==> src/rtl/uart_status_pkg.sv <==
// uart_status_pkg: shared formatter states, ASCII constants and hex helper.
package uart_status_pkg;

    typedef enum logic [2:0] {
        S_HOLDOFF,
        S_IDLE,
        S_SNAP,
        S_HDR,
        S_PREFIX,
        S_DIGITS,
        S_EOL
    } fmt_state_e;

    localparam logic [7:0] ESC    = 8'd27;
    localparam logic [7:0] LBRACK = 8'd91;
    localparam logic [7:0] CHAR_H = 8'd72;
    localparam logic [7:0] CR     = 8'd13;
    localparam logic [7:0] LF     = 8'd10;
    localparam logic [7:0] COLON  = 8'd58;
    localparam logic [7:0] SPACE  = 8'd32;
    localparam logic [7:0] CHAR_C = 8'd67;

    function automatic logic [7:0] hex_to_ascii(input logic [3:0] d);
        return (d < 4'd10) ? 8'h30 + {4'h0, d} : 8'h37 + {4'h0, d};
    endfunction

endpackage

==> src/rtl/uart_tx_serializer.sv <==
// uart_tx_serializer: 8N1 transmitter fed from a first-word-fall-through FIFO.
module uart_tx_serializer #(
    parameter int CLKS_PER_BIT = 5208
) (
    input  logic       clk,
    input  logic       rst,
    input  logic       empty_i,
    input  logic [7:0] data_i,
    output logic       pop_o,
    output logic       tx_o,
    output logic       active_o
);

    localparam int CW = $clog2(CLKS_PER_BIT);

    logic          active_q, active_d;
    logic [CW-1:0] cnt_q, cnt_d;
    logic [3:0]    bit_q, bit_d;
    logic [8:0]    sh_q, sh_d;
    logic          tx_q, tx_d;
    logic          bit_end, last;

    assign bit_end  = cnt_q == CW'(CLKS_PER_BIT - 1);
    assign last     = active_q && bit_end && bit_q == 4'd9;
    // Reloading on the final stop-bit cycle keeps consecutive bytes gap-free.
    assign pop_o    = !empty_i && (!active_q || last);
    assign tx_o     = tx_q;
    assign active_o = active_q;

    always_comb begin
        active_d = active_q;
        cnt_d    = bit_end ? '0 : cnt_q + 1'b1;
        bit_d    = bit_q;
        sh_d     = sh_q;
        tx_d     = tx_q;
        if (pop_o) begin
            active_d = 1'b1;
            cnt_d    = '0;
            bit_d    = '0;
            sh_d     = {1'b1, data_i};
            tx_d     = 1'b0;
        end else if (!active_q) begin
            cnt_d = '0;
        end else if (last) begin
            active_d = 1'b0;
            tx_d     = 1'b1;
        end else if (bit_end) begin
            bit_d = bit_q + 1'b1;
            tx_d  = sh_q[0];
            sh_d  = {1'b0, sh_q[8:1]};
        end
    end

    always_ff @(posedge clk or posedge rst) begin
        if (rst) begin
            active_q <= 1'b0;
            cnt_q    <= '0;
            bit_q    <= '0;
            sh_q     <= '0;
            tx_q     <= 1'b1;
        end else begin
            active_q <= active_d;
            cnt_q    <= cnt_d;
            bit_q    <= bit_d;
            sh_q     <= sh_d;
            tx_q     <= tx_d;
        end
    end

endmodule

==> src/rtl/uart_status_reporter.sv <==
// uart_status_reporter: snapshots channel values, formats them as hex text
// lines behind a home-cursor escape, and streams them out over an 8N1 UART.
module uart_status_reporter
    import uart_status_pkg::*;
#(
    parameter int NUM_CH       = 4,
    parameter int VAL_W        = 8,
    parameter int CLKS_PER_BIT = 5208,
    parameter int HOLDOFF      = 110,
    parameter int FIFO_DEPTH   = 64
) (
    input  logic                          clk,
    input  logic                          rst,
    input  logic                          enable,
    input  logic [NUM_CH*VAL_W-1:0]       ch_values,
    output logic                          tx,
    output logic                          busy,
    output logic                          frame_done,
    output logic [$clog2(FIFO_DEPTH):0]   fifo_level
);

    localparam int NDIG = (VAL_W + 3) / 4;
    localparam int XW   = 4 * NDIG;
    localparam int AW   = $clog2(FIFO_DEPTH);
    localparam int CHW  = (NUM_CH > 1) ? $clog2(NUM_CH) : 1;
    localparam int HW   = (HOLDOFF > 1) ? $clog2(HOLDOFF) : 1;
    localparam logic [AW:0] FULL_LVL = (AW + 1)'(FIFO_DEPTH);

    fmt_state_e               state_q, state_d;
    logic [HW-1:0]            hcnt_q, hcnt_d;
    logic [2:0]               idx_q, idx_d;
    logic [CHW-1:0]           ch_q, ch_d;
    logic [NUM_CH*VAL_W-1:0]  snap_q, snap_d;

    logic [7:0]    mem_q [FIFO_DEPTH];
    logic [AW-1:0] wr_q, rd_q;
    logic [AW:0]   cnt_q, cnt_d;

    logic             fifo_full, fifo_empty, push, pop, emit, at_end, last_ch, ser_active;
    logic [7:0]       byte_w, head;
    logic [VAL_W-1:0] cur;
    logic [3:0]       digit;

    assign fifo_full  = cnt_q == FULL_LVL;
    assign fifo_empty = cnt_q == '0;
    assign head       = mem_q[rd_q];
    assign fifo_level = cnt_q;
    assign cnt_d      = (push && !pop) ? cnt_q + 1'b1 : (pop && !push) ? cnt_q - 1'b1 : cnt_q;

    assign cur     = snap_q[ch_q*VAL_W +: VAL_W];
    assign digit   = 4'(XW'(cur) >> (4 * (NDIG - 1 - int'(idx_q))));
    assign emit    = state_q inside {S_HDR, S_PREFIX, S_DIGITS, S_EOL};
    // A full FIFO simply withholds the push, freezing the index until space frees up.
    assign push    = emit && !fifo_full;
    assign last_ch = ch_q == CHW'(NUM_CH - 1);

    assign frame_done = push && state_q == S_EOL && at_end && last_ch;
    assign busy       = (state_q != S_IDLE && state_q != S_HOLDOFF) || !fifo_empty || ser_active;

    always_comb begin
        byte_w = 8'h00;
        at_end = 1'b0;
        case (state_q)
            S_HDR: begin
                byte_w = (idx_q == 3'd0) ? ESC : (idx_q == 3'd1) ? LBRACK : CHAR_H;
                at_end = idx_q == 3'd2;
            end
            S_PREFIX: begin
                byte_w = (idx_q == 3'd0) ? CHAR_C :
                         (idx_q == 3'd1) ? hex_to_ascii(4'(ch_q)) :
                         (idx_q == 3'd2) ? COLON : SPACE;
                at_end = idx_q == 3'd3;
            end
            S_DIGITS: begin
                byte_w = hex_to_ascii(digit);
                at_end = idx_q == 3'(NDIG - 1);
            end
            S_EOL: begin
                byte_w = (idx_q == 3'd0) ? CR : LF;
                at_end = idx_q == 3'd1;
            end
            default: ;
        endcase
    end

    always_comb begin
        state_d = state_q;
        hcnt_d  = hcnt_q;
        idx_d   = idx_q;
        ch_d    = ch_q;
        snap_d  = snap_q;
        case (state_q)
            S_HOLDOFF: begin
                hcnt_d = hcnt_q + 1'b1;
                if (hcnt_q == HW'(HOLDOFF - 1)) state_d = S_IDLE;
            end
            S_IDLE: if (enable && fifo_empty) state_d = S_SNAP;
            S_SNAP: begin
                snap_d  = ch_values;
                idx_d   = '0;
                ch_d    = '0;
                state_d = S_HDR;
            end
            default: if (push) begin
                idx_d = at_end ? '0 : idx_q + 1'b1;
                if (at_end) begin
                    state_d = (state_q == S_HDR)    ? S_PREFIX :
                              (state_q == S_PREFIX) ? S_DIGITS :
                              (state_q == S_DIGITS) ? S_EOL    :
                              last_ch               ? S_IDLE   : S_PREFIX;
                    if (state_q == S_EOL && !last_ch) ch_d = ch_q + 1'b1;
                end
            end
        endcase
    end

    always_ff @(posedge clk or posedge rst) begin
        if (rst) begin
            state_q <= S_HOLDOFF;
            hcnt_q  <= '0;
            idx_q   <= '0;
            ch_q    <= '0;
            snap_q  <= '0;
            wr_q    <= '0;
            rd_q    <= '0;
            cnt_q   <= '0;
        end else begin
            state_q <= state_d;
            hcnt_q  <= hcnt_d;
            idx_q   <= idx_d;
            ch_q    <= ch_d;
            snap_q  <= snap_d;
            wr_q    <= push ? wr_q + 1'b1 : wr_q;
            rd_q    <= pop ? rd_q + 1'b1 : rd_q;
            cnt_q   <= cnt_d;
        end
    end

    always_ff @(posedge clk) begin
        if (push) mem_q[wr_q] <= byte_w;
    end

    uart_tx_serializer #(
        .CLKS_PER_BIT(CLKS_PER_BIT)
    ) u_ser (
        .clk      (clk),
        .rst      (rst),
        .empty_i  (fifo_empty),
        .data_i   (head),
        .pop_o    (pop),
        .tx_o     (tx),
        .active_o (ser_active)
    );

endmodule

==> config.mk <==
export PLATFORM = ihp-sg13g2
export DESIGN_NAME = uart_status_reporter
export DESIGN_NICKNAME = d
export VERILOG_FILES = /design/src/rtl/uart_status_pkg.sv /design/src/rtl/uart_tx_serializer.sv /design/src/rtl/uart_status_reporter.sv
export SDC_FILE = /design/constraint.sdc
export NUM_CORES = 1
export LEC_CHECK = 0
export ABC_AREA = 1
export BUFFER_PORTS_ARGS = -buffer_cell sg13g2_buf_2
export CORE_ASPECT_RATIO = 1.5
export CORE_MARGIN = 18
export CORE_UTILIZATION = 40
export DETAILED_ROUTE_END_ITERATION = 10
export PLACE_DENSITY = 0.59
export SLEW_MARGIN = 20
export SYNTH_ARGS = -nofsm -noshare
export SYNTH_HDL_FRONTEND = slang
export SYNTH_SLANG_ARGS = --single-unit
export TNS_END_PERCENT = 100
==> constraint.sdc <==
create_clock -name clk -period 1.8 [get_ports clk]
set_input_delay 0.09 -clock clk [delete_from_list [all_inputs] [get_ports clk]]
set_output_delay 0.09 -clock clk [all_outputs]
set_load 0.01 [all_outputs]
==> results of run 1 <==
layer usage:
layer | routed length, um | vias to the layer above | track usage
Metal5 | 4 | - | 0
Metal4 | 4010 | 2 | 0.00541
Metal3 | 39400 | 520 | 0.123
Metal2 | 60500 | 9784 | 0.246
Metal1 | - | 10870 | -
worst max-delay path, stage by stage, from the launching register on:
cell and delay (ps):
dfrbpq_2 180, buf_8 90, inv_16 30, nor2_2 110, buf_2 110, a221oi_1 70, o21ai_1 130, or2_1 150
nand2_2 70, xor2_1 110, nand2_2 40, nand4_1 110, buf_4 130, buf_4 110, buf_8 100, mux2_1 110
synthesized netlist by cell type, drive strengths merged:
library cell / instances / area share
nor3: 29 / 0.0059
or2: 2 / 0.00038
xor2: 2 / 0.00060
nor2b: 6 / 0.0012
xnor2: 16 / 0.0048
nand2: 234 / 0.038
a21oi: 323 / 0.061
nand2b: 37 / 0.0071
dfrbpq: 542 / 0.55
tiehi: 1 / 0.00015
inv: 206 / 0.025
buf: 230 / 0.058
nand3: 248 / 0.047
mux2: 279 / 0.10
nand3b: 1 / 0.00026
and3: 2 / 0.00053
o21ai: 226 / 0.042
a221oi: 9 / 0.0027
nor4: 1 / 0.00023
and2: 3 / 0.00056
nand4: 3 / 0.00068
a22oi: 40 / 0.0090
nor2: 259 / 0.041
a21o: 4 / 0.0011
kinds of logic after synthesis:
| kind of cell | count (synthesis) | share of synthesized area |
|---|---|---|
| other cells | 1 | 0.000150 |
| xor+xnor | 18 | 0.00540 |
| simple gates | 825 | 0.142 |
| mux | 279 | 0.105 |
| buf+inv | 436 | 0.0833 |
| compound gates | 602 | 0.116 |
| flops | 542 | 0.549 |
worst max-delay path by stage:
stage | endpoint | slack (ps)
finish | mem_q[0][0]$_DFFE_PP_ | 30
global route | mem_q[4][0]$_DFFE_PP_ | -120
CTS | mem_q[12][2]$_DFFE_PP_ | 2
detailed placement | state_q[1]$_DFFE_PP0P_ | -30
global placement | mem_q[60][0]$_DFFE_PP_ | -7
floorplan | mem_q[30][0]$_DFFE_PP_ | 160
layout make-up:
| class | count | area [sq um] | share of cell area |
|---|---|---|---|
| clock inverter | 1 | 7.26 | 0.000120 |
| clock buffer | 97 | 4400 | 0.0726 |
| tie | 448 | 3250 | 0.0536 |
| timing repair buffer | 561 | 7340 | 0.121 |
| sequential | 542 | 26600 | 0.438 |
| inverter | 206 | 1220 | 0.0202 |
| multi-input combinational | 1724 | 17900 | 0.295 |
flip-flops by register name (all words and copies together), names as in the netlist, 4 cells and up:
register	flops
u_ser.sh_q	9
u_ser.bit_q	4
rd_q	6
fifo_level	7
mem_q	448
hcnt_q	7
wr_q	6
u_ser.cnt_q	13
snap_q	32
through the flow:
| stage | hold WS (ps) | cell area, sq um | power (W) | TNS (ps) |
|---|---|---|---|---|
| after floorplan | 189 | 51600 | 0.0162 | 0 |
| after global placement | 259 | 54500 | 0.0163 | -39.2 |
| after detailed placement | 262 | 54500 | 0.0163 | -71.8 |
| after CTS | 41.2 | 59500 | 0.0279 | 0 |
| after global routing | 46.6 | 60600 | 0.0284 | -10760 |
| final | 90.4 | 60600 | 0.0279 | 0 |
power groups by stage:
| stage | Sequential [W] | Combinational (W) | Clock, W |
|---|---|---|---|
| 3_5_place_dp | 0.0161 | 0.000154 | 0 |
| 3_3_place_gp | 0.0161 | 0.000151 | 0 |
| 2_1_floorplan | 0.0161 | 0.000111 | 0 |
| 5_1_grt | 0.0160 | 0.000246 | 0.0122 |
| 6_report | 0.0160 | 0.000217 | 0.0116 |
| 4_1_cts | 0.0160 | 0.000197 | 0.0117 |
repair_timing:
item,in CTS,in global routing
hold endpoints to repair,35,0
setup buffers,4,30
setup endpoints to repair,5,441
gates resized for setup,4,139
pin swaps,1,12
hold buffers,33,0
==> impl_metrics.env, run 1 <==
export IMPL_drc=0
export IMPL_gp_congestion=0.505
export IMPL_worst_slack_ps=28.5
export IMPL_cp_required_ps=2010
export IMPL_clock_skew_ps=5.68
export IMPL_path_max_fanout=8
export IMPL_ys_seq_area_frac=0.549
export IMPL_rsz0062_at_grt="yes"
export IMPL_switching_share=0.143
export IMPL_avgRoutedWirePerCell_um=29.0
export IMPL_numPlacedInstances=3414
export IMPL_hold_viol=0
export IMPL_r2r_end="mem_q[0][0]$_DFFE_PP_"
export IMPL_cp_arrival_ps=1980
export IMPL_nets=3603
export IMPL_layout_commonest_cell="dfrbpq_1"
export IMPL_hold_end="state_q[0]$_DFFE_PP0P_"
export IMPL_drive_above_1_share=0.144
export IMPL_clock_root_buffer="buf_16"
export IMPL_grt_max_degree=17
export IMPL_final_cell_mix="dfrbpq_1, tiehi, a21oi_1"
export IMPL_syn_area_sq_um=48400
export IMPL_die_w_um=320
export IMPL_p_leak_nw=4150
export IMPL_status="complete, but fails checks"
export IMPL_cts_made_buffers=85
export IMPL_drtAntennaViolNets=0
export IMPL_max_slew_margin=0.814
export IMPL_taps=0
export IMPL_core_sq_um=120000
export IMPL_wl_mm=104
export IMPL_layout_cells_non_filler=3579
export IMPL_yosys_warnings=1
export IMPL_tritoncts="done"
export IMPL_diodes=0
export IMPL_critPathLaunch="ch_q[1]$_DFFE_PP0P_"
export IMPL_critPathCaptureType="flip-flop"
export IMPL_reg2reg_from="ch_q[1]$_DFFE_PP0P_"
export IMPL_drv_slew=0
export IMPL_dieHeight_um=462
export IMPL_r2r_slack_ps=30
export IMPL_die_area_sq_um=148000
export IMPL_start_util=0.403
export IMPL_synthDistinctLibCells=37
export IMPL_path_clk_slew_ps=20
export IMPL_power_density_nw_per_um2=459
export IMPL_antenna_found_initial=0
export IMPL_rows=112
export IMPL_finalSetupViolCount=0
export IMPL_period_needed_ps=1770
export IMPL_violations="fanout limit"
export IMPL_cp_start_kind="flip-flop"
export IMPL_p_seq_frac=0.574
export IMPL_drt_iter0_markers=1254
export IMPL_ios=45
export IMPL_grt_pass1_vias=21259
export IMPL_timing_final_crit_share=0.984
export IMPL_cts_max_level=4
export IMPL_intPower_w=0.0239
export IMPL_pwr_share_comb=0.008
export IMPL_syn_avg_cell_area_sq_um=17.9
export IMPL_dr_pass1_iters=5
export IMPL_r2r_cells=15
export IMPL_clk_path_buf_depth=3
export IMPL_path_class="flip-flop to flip-flop"
export IMPL_power_switching_w=0.00397
export IMPL_vias=21176
export IMPL_place_ws_ps=-34.0
export IMPL_insertion_delay_ps=330
export IMPL_synth_cells=2703
export IMPL_clkPwrFrac=0.418
export IMPL_ys_ff_latch=542
export IMPL_worstHoldPathCells=5
export IMPL_cts_sinks=542
export IMPL_fill_cells=6679
export IMPL_hp_class="input pin to flip-flop"
export IMPL_area_growth_pct=25.4
export IMPL_cap_violations=0
export IMPL_min_from="enable"
export IMPL_viasPerCell=5.92
export IMPL_dpl_hpwl_mm=78.7
export IMPL_peakVddDrop_v=0.0196
export IMPL_final_util=0.505
export IMPL_grt_overflow=0
export IMPL_fanout_violations=1
export IMPL_port_buffers=44
export IMPL_clock_fmax_mhz=564
export IMPL_grt_usage=0.0902
export IMPL_grt_pass1_wl_mm=156
export IMPL_tightest_slew_ps=466
Power figures use the tool's default switching activity.
==> inputs of run 2 (changes only) <==
--- a/config.mk
+++ b/config.mk
@@ -10,8 +10,10 @@
 export CORE_ASPECT_RATIO = 1.5
 export CORE_MARGIN = 18
 export CORE_UTILIZATION = 40
+export CTS_CLUSTER_SIZE = 6
 export DETAILED_ROUTE_END_ITERATION = 10
 export PLACE_DENSITY = 0.59
+export SETUP_SLACK_MARGIN = 0.4
 export SLEW_MARGIN = 20
 export SYNTH_ARGS = -nofsm -noshare
 export SYNTH_HDL_FRONTEND = slang
==> impl_metrics.env, run 2 (synthesized netlist as in run 1, its figures left out) <==
export IMPL_status="complete, but fails checks"
export IMPL_violations="fanout limit"
export IMPL_die_area_sq_um=148000
export IMPL_cp_slowest_cell="dfrbpq_2"
export IMPL_grt_busiest_layer="Metal2"
export IMPL_tritoncts="done"
export IMPL_period_needed_ps=1770
export IMPL_final_cell_area_sq_um=64600
export IMPL_diodes=0
export IMPL_grt_overflow=0
export IMPL_vias=21588
export IMPL_cp_arrival_ps=1980
export IMPL_regMostFlops="mem_q"
export IMPL_crit_buf_inv=5
export IMPL_path_class="flip-flop to flip-flop"
export IMPL_dpl_hpwl_mm=77.5
export IMPL_dpl_cell_area_sq_um=54500
export IMPL_hold_viol=0
export IMPL_r2r_cells=15
export IMPL_whs_ps=104
export IMPL_grt_use_metal2=0.248
export IMPL_power_density_nw_per_um2=456
export IMPL_avgRoutedWirePerCell_um=28.4
export IMPL_cts_made_buffers=108
export IMPL_cpMostUsedCell="nand2_2"
export IMPL_rsz0062_at_grt="yes"
export IMPL_drv_slew=0
export IMPL_grt_pass1_vias=21808
export IMPL_dieHeight_um=462
export IMPL_worst_slack_ps=26.9
export IMPL_grt_max_degree=17
export IMPL_clock_root_buffer="buf_16"
export IMPL_largest_reg_flops=448
export IMPL_layout_commonest_cell="dfrbpq_1"
export IMPL_grt_usage=0.0913
export IMPL_p_leak_nw=4020
export IMPL_timing_final_crit_share=0.985
export IMPL_clock_fmax_mhz=564
export IMPL_ios=45
export IMPL_path_delay_family="simple AND/OR/NAND/NOR gates"
export IMPL_cp_depth=15
export IMPL_cts_sinks=542
export IMPL_core_sq_um=120000
export IMPL_r2r_end="mem_q[32][0]$_DFFE_PP_"
export IMPL_tightest_slew_ps=491
export IMPL_taps=0
export IMPL_clock_skew_ps=14.6
export IMPL_start_util=0.403
export IMPL_rows=112
export IMPL_use_metal4=0.00441
export IMPL_drtAntennaViolNets=0
export IMPL_cp_endpoint="mem_q[32][0]$_DFFE_PP_"
export IMPL_path_max_fanout=7
export IMPL_viasPerCell=5.83
export IMPL_power_w=0.0294
export IMPL_finalSetupViolCount=0
export IMPL_die_w_um=320
export IMPL_r2r_slack_ps=30
export IMPL_fanout_violations=1
export IMPL_nets=3727
export IMPL_cap_violations=0
export IMPL_drt_iter0_markers=1161
export IMPL_drc=0
export IMPL_final_cell_mix="dfrbpq_1, tiehi, a21oi_1"
export IMPL_dr_pass1_iters=5
export IMPL_drive_above_1_share=0.185
export IMPL_gp_congestion=0.505
export IMPL_clk_path_buf_depth=3
export IMPL_cts_max_level=4
export IMPL_wl_mm=105
export IMPL_antenna_found_initial=0
export IMPL_crit_chain="buf_8 > inv_4 > nor2_1 > nor3_1 > a221oi_1 > o21ai_1 > or2_1 > nand2_2 > xor2_1 > nand2_2 > nand4_1 > buf_4 > buf_16 > buf_2 > mux2_1"
export IMPL_final_util=0.538
export IMPL_peakVddDrop_v=0.0118
export IMPL_insertion_delay_ps=340
export IMPL_hp_class="input pin to flip-flop"
export IMPL_cp_start_kind="flip-flop"
export IMPL_cp_required_ps=2010
export IMPL_critPathCaptureType="flip-flop"
export IMPL_area_growth_pct=33.6
export IMPL_path_clk_slew_ps=20
export IMPL_reg2reg_from="ch_q[0]$_DFFE_PP0P_"
export IMPL_max_slew_margin=0.804
export IMPL_port_buffers=44
export IMPL_place_ws_ps=-133
export IMPL_grt_use_metal3=0.126
export IMPL_grt_pass1_wl_mm=158
export IMPL_largest_registers="mem_q x448, snap_q x32, u_ser.cnt_q x13"
export IMPL_critPathLaunch="ch_q[0]$_DFFE_PP0P_"
export IMPL_cp_slowest_stage_delay_ps=220
-- run 2: power by group --
| part | internal, W | switching [W] | total (W) |
|---|---|---|---|
| Combinational | 0.0000613 | 0.000154 | 0.000215 |
| Clock | 0.00915 | 0.00407 | 0.0132 |
| Sequential | 0.0160 | 0 | 0.0160 |
-- run 2: worst min-delay path, delay by kind of cell --
family / cells / cell delay (ps)
and+or+nand+nor: 2 / 110
buffers and inverters: 1 / 60
AOI/OAI and AO/OA: 2 / 140
-- run 2: cell type report --
type,instances,area (sq um)
Fill cell,6372,55500
Sequential cell,542,26600
Multi-Input combinational cell,1724,18100
Timing Repair Buffer,662,10200
Clock buffer,122,5190
Tie cell,448,3250
Inverter,206,1270
Clock inverter,1,10.9
-- run 2: worst min-delay path by stage --
stage | slack, ps | start | cells after the start | to
after floorplan | 190 | ch_values[0] | 2 | snap_q[0]$_DFFE_PP0P_
after detailed placement | 260 | ch_values[0] | 3 | snap_q[0]$_DFFE_PP0P_
final | 100 | enable | 5 | state_q[0]$_DFFE_PP0P_
after global placement | 260 | ch_values[0] | 3 | snap_q[0]$_DFFE_PP0P_
after CTS | 30 | enable | 5 | state_q[0]$_DFFE_PP0P_
after global routing | 60 | enable | 5 | state_q[0]$_DFFE_PP0P_
-- run 2: timing repair --
action | in CTS | in global routing
setup buffers | 82 | 39
resized for setup | 321 | 117
endpoints found under the setup margin | 494 | 512
pin swaps | 71 | 30
hold endpoints to repair | 36 | 0
hold buffers | 33 | 0
-- run 2: metrics by stage --
step / TNS, ps / std cells
floorplan: 0 / 3150
global placement: -2200 / 3428
detailed placement: -4900 / 3428
CTS: 0 / 3666
global route: -2820 / 3705
finish: 0 / 3705
-- run 2: per-layer routing --
layer   wire, um  up-vias
Metal1         -    11120
Metal2     61100     9950
Metal3     39800      514
Metal4      4170        4
Metal5        19        -
==> inputs of run 3 (changes only) <==
--- a/config.mk
+++ b/config.mk
@@ -10,6 +10,7 @@
 export CORE_ASPECT_RATIO = 1.5
 export CORE_MARGIN = 18
 export CORE_UTILIZATION = 40
+export CTS_BUF_LIST = sg13g2_buf_4
 export CTS_CLUSTER_SIZE = 6
 export DETAILED_ROUTE_END_ITERATION = 10
 export PLACE_DENSITY = 0.59
==> impl_metrics.env, run 3 (synthesized netlist as in run 1, its figures left out) <==
export IMPL_status="complete, but fails checks"
export IMPL_violations="fanout limit, setup timing"
export IMPL_die_area_sq_um=148000
export IMPL_nets=3793
export IMPL_clock_skew_ps=28.8
export IMPL_cts_max_level=4
export IMPL_viasPerCell=5.82
export IMPL_antenna_found_initial=0
export IMPL_fanout_violations=1
export IMPL_drt_iter0_markers=1418
export IMPL_largest_reg_flops=448
export IMPL_cp_arrival_ps=2200
export IMPL_finalSetupViolCount=2
export IMPL_dieHeight_um=462
export IMPL_regMostFlops="mem_q"
export IMPL_dr_pass1_iters=5
export IMPL_place_ws_ps=-133
export IMPL_cts_sinks=542
export IMPL_drc=0
export IMPL_cp_required_ps=2170
export IMPL_grt_overflow=0
export IMPL_path_class="flip-flop to flip-flop"
export IMPL_gp_congestion=0.505
export IMPL_tightest_slew_ps=548
export IMPL_cap_violations=0
export IMPL_dpl_hpwl_mm=77.5
export IMPL_start_util=0.403
export IMPL_peakVddDrop_v=0.00536
export IMPL_cts_made_buffers=111
export IMPL_cp_slowest_stage_delay_ps=200
export IMPL_timing_final_crit_share=1.02
export IMPL_path_max_fanout=3
export IMPL_grt_usage=0.0916
export IMPL_grt_max_degree=17
export IMPL_drive_above_1_share=0.236
export IMPL_whs_ps=144
export IMPL_final_cell_mix="dfrbpq_1, tiehi, mux2_1"
export IMPL_insertion_delay_ps=500
export IMPL_diodes=0
export IMPL_drtAntennaViolNets=0
export IMPL_critPathCaptureType="flip-flop"
export IMPL_taps=0
export IMPL_worst_slack_ps=-33.2
export IMPL_power_density_nw_per_um2=335
export IMPL_layout_cells_non_filler=3786
export IMPL_rsz0062_at_grt="yes"
export IMPL_die_w_um=320
export IMPL_path_clk_slew_ps=50
export IMPL_hp_class="input pin to flip-flop"
export IMPL_drv_slew=0
export IMPL_tns_ps=-33.8
export IMPL_cp_slowest_cell="dfrbpq_2"
export IMPL_max_slew_margin=0.782
export IMPL_p_leak_nw=4010
export IMPL_fill_cells=6504
export IMPL_crit_buf_inv=15
export IMPL_grt_pass1_wl_mm=159
export IMPL_crit_chain="nor2_2 > buf_1 > buf_1 > buf_2 > buf_1 > buf_1 > buf_1 > buf_1 > buf_1 > buf_1 > buf_1 > buf_1 > buf_2 > buf_2 > buf_1 > buf_1 > o21ai_1 > nand2b_1 > nand2_2 > xnor2_1"
export IMPL_area_growth_pct=32.0
export IMPL_clock_root_buffer="buf_4"
export IMPL_wl_mm=107
export IMPL_clk_path_buf_depth=3
export IMPL_cp_start_kind="flip-flop"
export IMPL_clock_fmax_mhz=545
export IMPL_numPlacedInstances=3428
export IMPL_largest_registers="mem_q x448, snap_q x32, u_ser.cnt_q x13"
export IMPL_hold_viol=0
export IMPL_core_sq_um=120000
export IMPL_path_delay_family="buffers and inverters"
export IMPL_avgRoutedWirePerCell_um=28.3
export IMPL_vias=22052
export IMPL_grt_pass1_vias=21936
export IMPL_layout_commonest_cell="dfrbpq_1"
export IMPL_rows=112
export IMPL_port_buffers=44
export IMPL_tritoncts="done"
export IMPL_ios=45
export IMPL_period_needed_ps=1830
export IMPL_cpMostUsedCell="buf_1"
## run 3: changes by cell type in the layout (fill, tap and decap cells not counted), sizes merged
| cell | before | now |
|---|---|---|
| buf | 751 | 804 |
| dlygate4sd3 | 33 | 34 |
| inv | 207 | 234 |
## run 3: metal layers
metal,vias to the layer above,wire (um),track usage
Metal1,11252,-,-
Metal5,-,39,0
Metal4,6,4170,0.00265
Metal3,578,40500,0.125
Metal2,10216,62300,0.251
## run 3: what timing repair did
item | CTS | global route
resized for setup | 424 | 306
hold buffers | 34 | 0
pin swaps | 75 | 34
endpoints found under the setup margin | 495 | 514
hold endpoints to repair | 42 | 0
gates cloned | 0 | 0
setup buffers | 108 | 75
## run 3: layout make-up
cell class	count	area [sq um]	area share
Multi-Input combinational cell	1724	18900	0.295
Tie cell	448	3250	0.0509
Clock inverter	28	158	0.00247
Clock buffer	113	1640	0.0257
Inverter	206	1310	0.0205
Sequential cell	542	26600	0.416
Timing Repair Buffer	725	12100	0.189
## run 3: through the flow
stage                     cell area (sq um)  utilization  power (W)
final                                 63900        0.532     0.0214
after global routing                  63900        0.532     0.0219
after CTS                             61100        0.509     0.0214
after detailed placement              54500        0.453     0.0163
after global placement                54500        0.453     0.0163
after floorplan                       51900            -     0.0162
## run 3: worst paths after layout
check / start / endpoint / slack (ps) / cells after the start
setup / recovery: fifo_level[3]$_DFFE_PP0P_ / fifo_level[6]$_DFFE_PP0P_ / -30 / 20
hold reg to reg: mem_q[55][5]$_DFFE_PP_ / mem_q[55][5]$_DFFE_PP_ / 290 / 2
max in group asynchronous: rst / idx_q[1]$_DFFE_PP0P_ / 960 / 5
setup reg to reg: fifo_level[3]$_DFFE_PP0P_ / fifo_level[6]$_DFFE_PP0P_ / -30 / 20
min in group asynchronous: rst / hcnt_q[6]$_DFFE_PP0P_ / 230 / 3
hold / removal: ch_values[4] / snap_q[4]$_DFFE_PP0P_ / 140 / 4
## run 3: worst min-delay path: stages
cell and delay (ps):
dlygate4sd3_1 360, buf_2 70, nand2_1 40, o21ai_1 40
## run 3: power by group
part	internal (W)	switching, W
Clock	0.00235	0.00292
Combinational	0.0000625	0.000154
Sequential	0.0159	0
